<file path="config.mk">
export PLATFORM = asap7
export DESIGN_NAME = spi_txn_fsm
export DESIGN_NICKNAME = d
export VERILOG_FILES = /design/src/rtl/spi_txn_fsm.sv
export SDC_FILE = /design/constraint.sdc
export NUM_CORES = 1
export LEC_CHECK = 0
export ABC_CLOCK_PERIOD_IN_PS = 225
export BUFFER_PORTS_ARGS = -buffer_cell BUFx2_ASAP7_75t_R
export CAP_MARGIN = 20
export CORE_MARGIN = 1
export CORE_UTILIZATION = 57
export CORNER = BC
export CTS_CLUSTER_SIZE = 20
export DETAILED_ROUTE_END_ITERATION = 8
export PLACE_DENSITY = 0.85
export SLEW_MARGIN = 25
export SYNTH_ARGS = -nofsm -noshare
export SYNTH_HDL_FRONTEND = slang
export SYNTH_SLANG_ARGS = --single-unit
</file>
<file path="constraint.sdc">
# times in ps, capacitances in fF
create_clock -name clk -period 225 [get_ports clk]
set_input_delay 0 -clock clk [delete_from_list [all_inputs] [get_ports clk]]
set_output_delay 0 -clock clk [all_outputs]
set_load 1 [all_outputs]
</file>
<file path="src/rtl/spi_txn_fsm.sv">
// -----------------------------------------------------------------------------
// spi_txn_fsm
//
// Transaction controller for the SPI slave. It sequences one transaction:
// ADDR_BITS address bits, one R/W bit, then DATA_BITS data bits, either shifted
// in from MOSI (write) or shifted out on MISO (read).
//
// Ports:
//   clk       system clock
//   reset_n   synchronous active-low reset
//   cs_n      conditioned chip select, active low
//   sclk_pos  one-cycle SCLK rising-edge pulse
//   sclk_neg  one-cycle SCLK falling-edge pulse
//   rw_bit    shift register parallelOut[0] (last bit shifted in)
//   sr_shift  shift-register serial-shift enable (same cycle as the edge pulse)
//   sr_load   shift-register parallel-load enable
//   addr_we   address latch write enable
//   dm_we     data memory write enable
//   miso_en   MISO buffer enable
//   busy      high in any state other than idle
// -----------------------------------------------------------------------------
module spi_txn_fsm #(
    parameter int ADDR_BITS = 7,
    parameter int DATA_BITS = 8,
    parameter int MEM_LAT   = 1
) (
    input  logic clk,
    input  logic reset_n,
    input  logic cs_n,
    input  logic sclk_pos,
    input  logic sclk_neg,
    input  logic rw_bit,
    output logic sr_shift,
    output logic sr_load,
    output logic addr_we,
    output logic dm_we,
    output logic miso_en,
    output logic busy
);

    localparam int CNT_W = $clog2(DATA_BITS + 1);

    typedef enum logic [3:0] {
        s_idle,
        s_addr,
        s_latch,
        s_rwait,
        s_rload,
        s_rshift,
        s_wshift,
        s_wmem,
        s_done
    } state_t;

    state_t             state_reg;
    state_t             state_next;
    logic [CNT_W-1:0]   cnt_reg;
    logic [CNT_W-1:0]   cnt_next;
    logic               rw_reg;
    logic               rw_next;

    logic               cnt_inc;
    logic               shift_req;
    logic               load_req;
    logic               addr_req;
    logic               dm_req;
    logic               miso_req;

    // -------------------------------------------------------------------------
    // State register
    // -------------------------------------------------------------------------
    always_ff @(posedge clk) begin
        if (!reset_n) begin
            state_reg <= s_idle;
            cnt_reg   <= '0;
            rw_reg    <= 1'b0;
        end else begin
            state_reg <= state_next;
            cnt_reg   <= cnt_next;
            rw_reg    <= rw_next;
        end
    end

    // -------------------------------------------------------------------------
    // Next-state and output decode
    // -------------------------------------------------------------------------
    always_comb begin
        state_next = state_reg;
        rw_next    = rw_reg;
        cnt_inc    = 1'b0;
        shift_req  = 1'b0;
        load_req   = 1'b0;
        addr_req   = 1'b0;
        dm_req     = 1'b0;
        miso_req   = 1'b0;

        case (state_reg)
            s_idle: begin
                if (!cs_n) begin
                    state_next = s_addr;
                end
            end

            // Address bits followed by the R/W bit, all sampled on SCLK rise.
            s_addr: begin
                if (sclk_pos) begin
                    shift_req = 1'b1;
                    cnt_inc   = 1'b1;
                    if (cnt_reg == CNT_W'(ADDR_BITS)) begin
                        state_next = s_latch;
                    end
                end
            end

            // The R/W bit reached parallelOut[0] on the previous edge.
            s_latch: begin
                addr_req   = 1'b1;
                rw_next    = rw_bit;
                state_next = rw_bit ? s_rwait : s_wshift;
            end

            // Counts clk cycles (not SCLK) while the memory read settles.
            s_rwait: begin
                cnt_inc = 1'b1;
                if (cnt_reg == CNT_W'(MEM_LAT - 1)) begin
                    state_next = s_rload;
                end
            end

            s_rload: begin
                load_req   = 1'b1;
                miso_req   = rw_reg;
                state_next = s_rshift;
            end

            // The loaded MSB is already on MISO, so the first falling edge
            // (end of the R/W bit period) and the last one do not shift.
            s_rshift: begin
                miso_req = rw_reg;
                if (sclk_neg) begin
                    cnt_inc = 1'b1;
                    if (cnt_reg == CNT_W'(DATA_BITS)) begin
                        state_next = s_done;
                    end else if (cnt_reg != '0) begin
                        shift_req = 1'b1;
                    end
                end
            end

            s_wshift: begin
                if (sclk_pos) begin
                    shift_req = 1'b1;
                    cnt_inc   = 1'b1;
                    if (cnt_reg == CNT_W'(DATA_BITS - 1)) begin
                        state_next = s_wmem;
                    end
                end
            end

            s_wmem: begin
                dm_req     = 1'b1;
                state_next = s_done;
            end

            // Waits for chip select to drop; further SCLK edges are ignored.
            s_done: begin
            end

            default: begin
                state_next = s_idle;
            end
        endcase

        // Deselect aborts from any active state and beats a coincident edge.
        if ((state_reg != s_idle) && cs_n) begin
            state_next = s_idle;
            shift_req  = 1'b0;
        end

        cnt_next = (state_next != state_reg) ? '0 : (cnt_reg + CNT_W'(cnt_inc));
    end

    // Outputs are held low while reset is asserted.
    assign sr_shift = reset_n & shift_req;
    assign sr_load  = reset_n & load_req;
    assign addr_we  = reset_n & addr_req;
    assign dm_we    = reset_n & dm_req;
    assign miso_en  = reset_n & miso_req;
    assign busy     = reset_n & (state_reg != s_idle);

endmodule
</file>
==> results_dict.tcl, run 1 <==
set metrics [dict create \
    clock_latency_ps 29 \
    ys_ff_latch 9 \
    n_antenna_cell 0 \
    period_minus_slack_ps 216 \
    skew_ps 2.15 \
    dp_hpwl_um 195 \
    path_cells "NAND2x1, OAI21x1, OA211x2, BUFx2" \
    slew_violations 0 \
    layout-drive-gt1-share_pct 49.6 \
    synth_cells 101 \
    final.setup.tns_ps 0 \
    powerDensity_mw_per_mm2 9900 \
    dieHeight_um 6.66 \
    slew_headroom_pct 80.0 \
    path_clk_slew_ps 14 \
    portBuffers 11 \
    ios 12 \
    drc 0 \
    cpPeakStageDelay_ps 61 \
    area_growth_pct 14.6 \
    arrival_ps 216 \
    detail_route.wl_per_cell_um 1.71 \
    ys_seq_area_share_pct 21.2 \
    syn_avg_cell_area_sq_um 0.122 \
    grt_pass1_wl_um 424 \
    rsz0062_at_grt "no" \
    wl_m4_um 30 \
    max_freq_ghz 4.63 \
    overflow 0 \
    ir_drop_v 0.00388 \
    cts_sinks 9 \
    period_share_pct 96.0 \
    die_x_um 6.66 \
    hold_viol 0 \
    grt_pass1_vias 938 \
    cts_max_level 1 \
    syn_area_sq_um 12.4 \
    cts_setup_buffers 0 \
    row_count 16 \
    wl_m2_um 89 \
    critPathKind "reg -> out" \
    crit_slowest_cell "DFFHQNx1" \
    vias 1026 \
    startpoint_type "flip-flop" \
    hold_class "in -> reg" \
    place.gp.congestion 0.476 \
    vias_per_cell 6.98 \
    cp_data_required_time_ps 225 \
    wl_m3_um 122 \
    core_sq_um 19.8 \
    layout.cells.non_filler 147 \
    layout.nets 122 \
    yosysWarnings 1 \
    placed_cells 142 \
    initial_core_util_pct 62.4 \
    grt_use_total_pct 7.75 \
    drtIter0Drc 19 \
    dr.pass1.iters 3 \
    tritoncts "done" \
    maxCapViolations 0 \
    cts_root_buf "BUFx2" \
    syn_nets 107 \
    outcome "completed" \
    critPathCaptureType "output port" \
    leakagePower_nw 9.35 \
    cts_resized 0 \
    cts_buffers 3 \
    cp_max_fo 11 \
    finalSetupViolations 0 \
    ctsLongestPathBuffers 2 \
    final_antenna_net_count 0 \
    die-area_sq_um 44.3 \
    grt_max_degree 14 \
    hold_buffers 1 \
    route.final.wire_length_um 252 \
    tightest_slew_ps 63.9 \
    yosysUniqueCellTypes 34 \
]
## where the power goes
group | internal [mW] | leakage [nW] | total, mW | switching (mW)
clock | 0.0235 | 0.174 | 0.0456 | 0.0221
sequential | 0.0618 | 1.48 | 0.0644 | 0.00255
combinational | 0.0143 | 7.69 | 0.0304 | 0.0161
total | 0.0996 | 9.35 | 0.140 | 0.0407
## worst paths after layout
path                                      to          from  cells after the start  slack [ps]
worst min-delay path            state_reg[1]       reset_n                      3           4
worst max-delay path                sr_shift  state_reg[3]                      4           9
worst max register to register    cnt_reg[2]  state_reg[3]                      5          11
worst min register to register        rw_reg        rw_reg                      3          58
## critical path, delay by kind of cell, from the launching register on
family / cells / cell delay, ps
simple gates: 1 / 41
flops: 1 / 61
compound gates: 2 / 66
buf+inv: 1 / 14
## layout make-up
type                            instances  area [sq um]
Multi-Input combinational cell         75          8.56
Fill cell                             109          5.66
Sequential cell                         9          2.62
Timing Repair Buffer                   16          1.22
Tap cell                               32         0.933
Inverter                               11         0.539
Clock buffer                            4         0.292
## layer usage
layer | part of all wire (%) | vias up | global-route usage (%)
M1 | - | 403 | -
M7 | 0 | - | 0
M2 | 35 | 529 | 17.4
M3 | 48 | 82 | 15.2
M4 | 12 | 12 | 2.23
M6 | 0 | 0 | 0
M5 | 4.0 | 0 | 3.08
## kinds of logic after synthesis
logic type	Yosys count	synth area share [%]
AND/OR/NAND/NOR	46	37.3
AO/OA/AOI/OAI	24	25.4
XOR/XNOR	5	6.60
flip-flops	9	21.2
buffers and inverters	17	9.55
## cells in the mapped netlist
| cell type | n | area, sq um |
|---|---|---|
| AND4x1 | 9 | 0.919 |
| DFFHQNx1 | 9 | 2.62 |
| AND2x2 | 8 | 0.700 |
| INVx1 | 8 | 0.350 |
| OA211x2 | 6 | 0.700 |
| AND3x1 | 4 | 0.350 |
| AND4x2 | 4 | 0.467 |
| NAND2x1 | 4 | 0.350 |
| NOR2x1 | 4 | 0.350 |
| OA21x2 | 4 | 0.408 |
| OR3x1 | 4 | 0.350 |
| XNOR2x2 | 4 | 0.642 |
| AND5x1 | 3 | 0.350 |
| AO21x1 | 2 | 0.175 |
| AO221x2 | 2 | 0.321 |
| AOI211x1 | 2 | 0.350 |
| BUFx2 | 2 | 0.146 |
| BUFx3 | 2 | 0.175 |
| INVx2 | 2 | 0.117 |
| NAND3x1 | 2 | 0.321 |
| OA31x2 | 2 | 0.437 |
| OAI21x1 | 2 | 0.233 |
| AND2x4 | 1 | 0.146 |
| AO21x2 | 1 | 0.102 |
| AO221x1 | 1 | 0.146 |
| AOI21x1 | 1 | 0.117 |
| BUFx6f | 1 | 0.146 |
| BUFx8 | 1 | 0.175 |
| INVx3 | 1 | 0.0729 |
| OA22x2 | 1 | 0.146 |
| OR2x2 | 1 | 0.0875 |
| OR4x1 | 1 | 0.102 |
| OR5x1 | 1 | 0.117 |
| XNOR2x1 | 1 | 0.175 |
## stage by stage
step                area [sq um]  hold slack [ps]  utilization [%]  total power, mW  worst slack, ps
floorplan                   12.4             12.7                -           0.0905             30.4
global placement            13.8             23.1             69.6           0.0954             12.5
detailed placement          13.8             23.5             69.6           0.0958             11.8
CTS                         14.2             2.51             71.5            0.140             11.8
global route                14.2             3.31             71.5            0.144             3.78
finish                      14.2             3.71             71.5            0.140             9.00
## cell usage in the layout (no fill, tap or decap)
master,n
AND2x2,8
AND2x4,1
AND3x1,4
AND4x1,9
AND4x2,4
AND5x1,3
AO21x1,2
AO21x2,1
AO221x1,1
AO221x2,2
AOI211x1,2
AOI21x1,1
BUFx2,16
BUFx3,4
DFFHQNx1,9
INVx1,8
INVx2,2
INVx3,1
NAND2x1,4
NAND3x1,2
NOR2x1,4
OA211x2,6
OA21x2,4
OA22x2,1
OA31x2,2
OAI21x1,2
OR2x2,1
OR3x1,4
OR4x1,1
OR5x1,1
XNOR2x1,1
XNOR2x2,4
(Power assumes the default switching activity.)
==> inputs of run 2 (changes only) <==
Settings changed: CORE_UTILIZATION 57 to 30, GPL_TIMING_DRIVEN from default to 0, PLACE_DENSITY 0.85 to 0.54.
==> results_dict.tcl, run 2 (same netlist as run 1, synthesis figures left out) <==
set metrics [dict create \
    outcome "completed" \
    fillers 208 \
    clock_latency_ps 29 \
    cts_max_level 1 \
    power.switching_mw 0.0420 \
    slew_headroom_pct 84.2 \
    cpPeakStageDelay_ps 51 \
    dp_hpwl_um 196 \
    period_minus_slack_ps 203 \
    hold_class "in -> reg" \
    slew_violations 0 \
    r2r_start "state_reg[3]" \
    ctsLongestPathBuffers 2 \
    arrival_ps 203 \
    area_growth_pct 19.7 \
    maxCapViolations 0 \
    finalSetupViolations 0 \
    critPathKind "reg -> out" \
    fin_util_pct 37.4 \
    final.setup.tns_ps 0 \
    die-area_sq_um 70.9 \
    grt_pass1_vias 991 \
    crit_slowest_cell "DFFHQNx1" \
    die_x_um 8.42 \
    grt_use_total_pct 4.93 \
    grt_max_degree 11 \
    startpoint_type "flip-flop" \
    critPathCaptureType "output port" \
    drtIter0Drc 4 \
    route.final.wire_length_um 260 \
    leakagePower_nw 9.79 \
    period_share_pct 90.2 \
    swShare_pct 29.5 \
    pwr-share-seq_pct 44.1 \
    vias_per_cell 6.27 \
    cts_buffers 3 \
    rrSetupSlack_ps 23 \
    cp_data_required_time_ps 225 \
    n_antenna_cell 0 \
    wl_m2_um 100 \
    power_mw 0.142 \
    intPower_mw 0.100 \
    placed_cells 158 \
    max_freq_ghz 4.93 \
    rsz0062_at_grt "no" \
    wl_m4_um 20 \
    placed_area_sq_um 14.5 \
    hold_viol 0 \
    dpl_worst_slack_ps 20.3 \
    cts_setup_buffers 0 \
    vias 1016 \
    setup_slack_ps 22.1 \
    ir_drop_v 0.00191 \
    path_cells "BUFx3, NAND2x1, OAI21x1, OA211x2, BUFx2" \
    wl_m3_um 131 \
    skew_ps 1.31 \
    cts_resized 0 \
    holdPathStages 3 \
    core_sq_um 39.6 \
    row_count 23 \
    layout_commonest_cell "BUFx2" \
    min_from "cs_n" \
    overflow 0 \
    hold_buffers 0 \
    tightest_slew_ps 50.4 \
    drc 0 \
    cp_top_family "compound AO/OA/AOI/OAI gates" \
    dr.pass1.iters 2 \
    fin_area_sq_um 14.8 \
    cts_sinks 9 \
    powerDensity_mw_per_mm2 9610 \
    dieHeight_um 8.42 \
    cp_max_fo 10 \
    path_clk_slew_ps 15 \
    portBuffers 11 \
    layout.nets 123 \
    cts_root_buf "BUFx2" \
    tritoncts "done" \
    ff2ff_path_depth 7 \
    layout.cells.non_filler 162 \
    initial_core_util_pct 31.2 \
    final_antenna_net_count 0 \
    detail_route.wl_per_cell_um 1.60 \
    path_buf_inv 2 \
    holdPathEnd "state_reg[1]" \
    ios 12 \
    holdWs_ps 3.88 \
    power.share.clock_pct 33.2 \
    grt_pass1_wl_um 434 \
    layout-drive-gt1-share_pct 50.0 \
    worst_r2r_endpoint "cnt_reg[1]" \
    place.gp.congestion 0.477 \
    final_cell_mix "17 x BUFx2, 9 x AND4x1, 9 x DFFHQNx1" \
    combPwrFrac_pct 22.7 \
]
[run 2: changes by cell type in the layout (fill, tap and decap cells not counted), sizes merged]
| cell | before | now |
|---|---|---|
| BUF | 20 | 21 |
[run 2: final cells by class]
type	count	area [sq um]	share of cell area [%]
multi-input cells	75	8.56	57.8
repair buffers	11	0.802	5.42
inverters	11	0.539	3.65
plain buffers	6	0.642	4.33
clock buffers	4	0.292	1.97
well taps	46	1.34	9.06
flip-flops and latches	9	2.62	17.7
[run 2: power by group through the flow]
stage / sequential [mW] / clock (mW) / combinational (mW)
after floorplan: 0.0647 / 0 / 0.0258
after global placement: 0.0648 / 0 / 0.0324
after detailed placement: 0.0648 / 0 / 0.0323
after CTS: 0.0627 / 0.0480 / 0.0323
after global routing: 0.0628 / 0.0495 / 0.0337
final: 0.0627 / 0.0472 / 0.0323
[run 2: worst reg2reg max path: cells and delay by family, from the launching register on]
family                 cells  stage delay (ps)
AO/OA/AOI/OAI              1               26
XOR/XNOR                   1               15
buffers and inverters      1               24
flip-flops                 1               42
AND/OR/NAND/NOR            4               88
[run 2: worst max path at each step]
stage | start | end | slack, ps | cells past startpoint
6_report | state_reg[1] | sr_shift | 22 | 5
5_1_grt | state_reg[1] | sr_shift | 15 | 5
4_1_cts | state_reg[1] | sr_shift | 22 | 5
3_5_place_dp | state_reg[1] | cnt_reg[3] | 20 | 6
3_3_place_gp | state_reg[1] | cnt_reg[1] | 19 | 6
2_1_floorplan | state_reg[1] | cnt_reg[3] | 30 | 6
[run 2: layer usage]
layer	track usage [%]	share of wire [%]
M2	10.5	38
M6	0	0
M3	10.1	50
M5	1.58	2.7
M4	1.74	7.7
M7	0	0
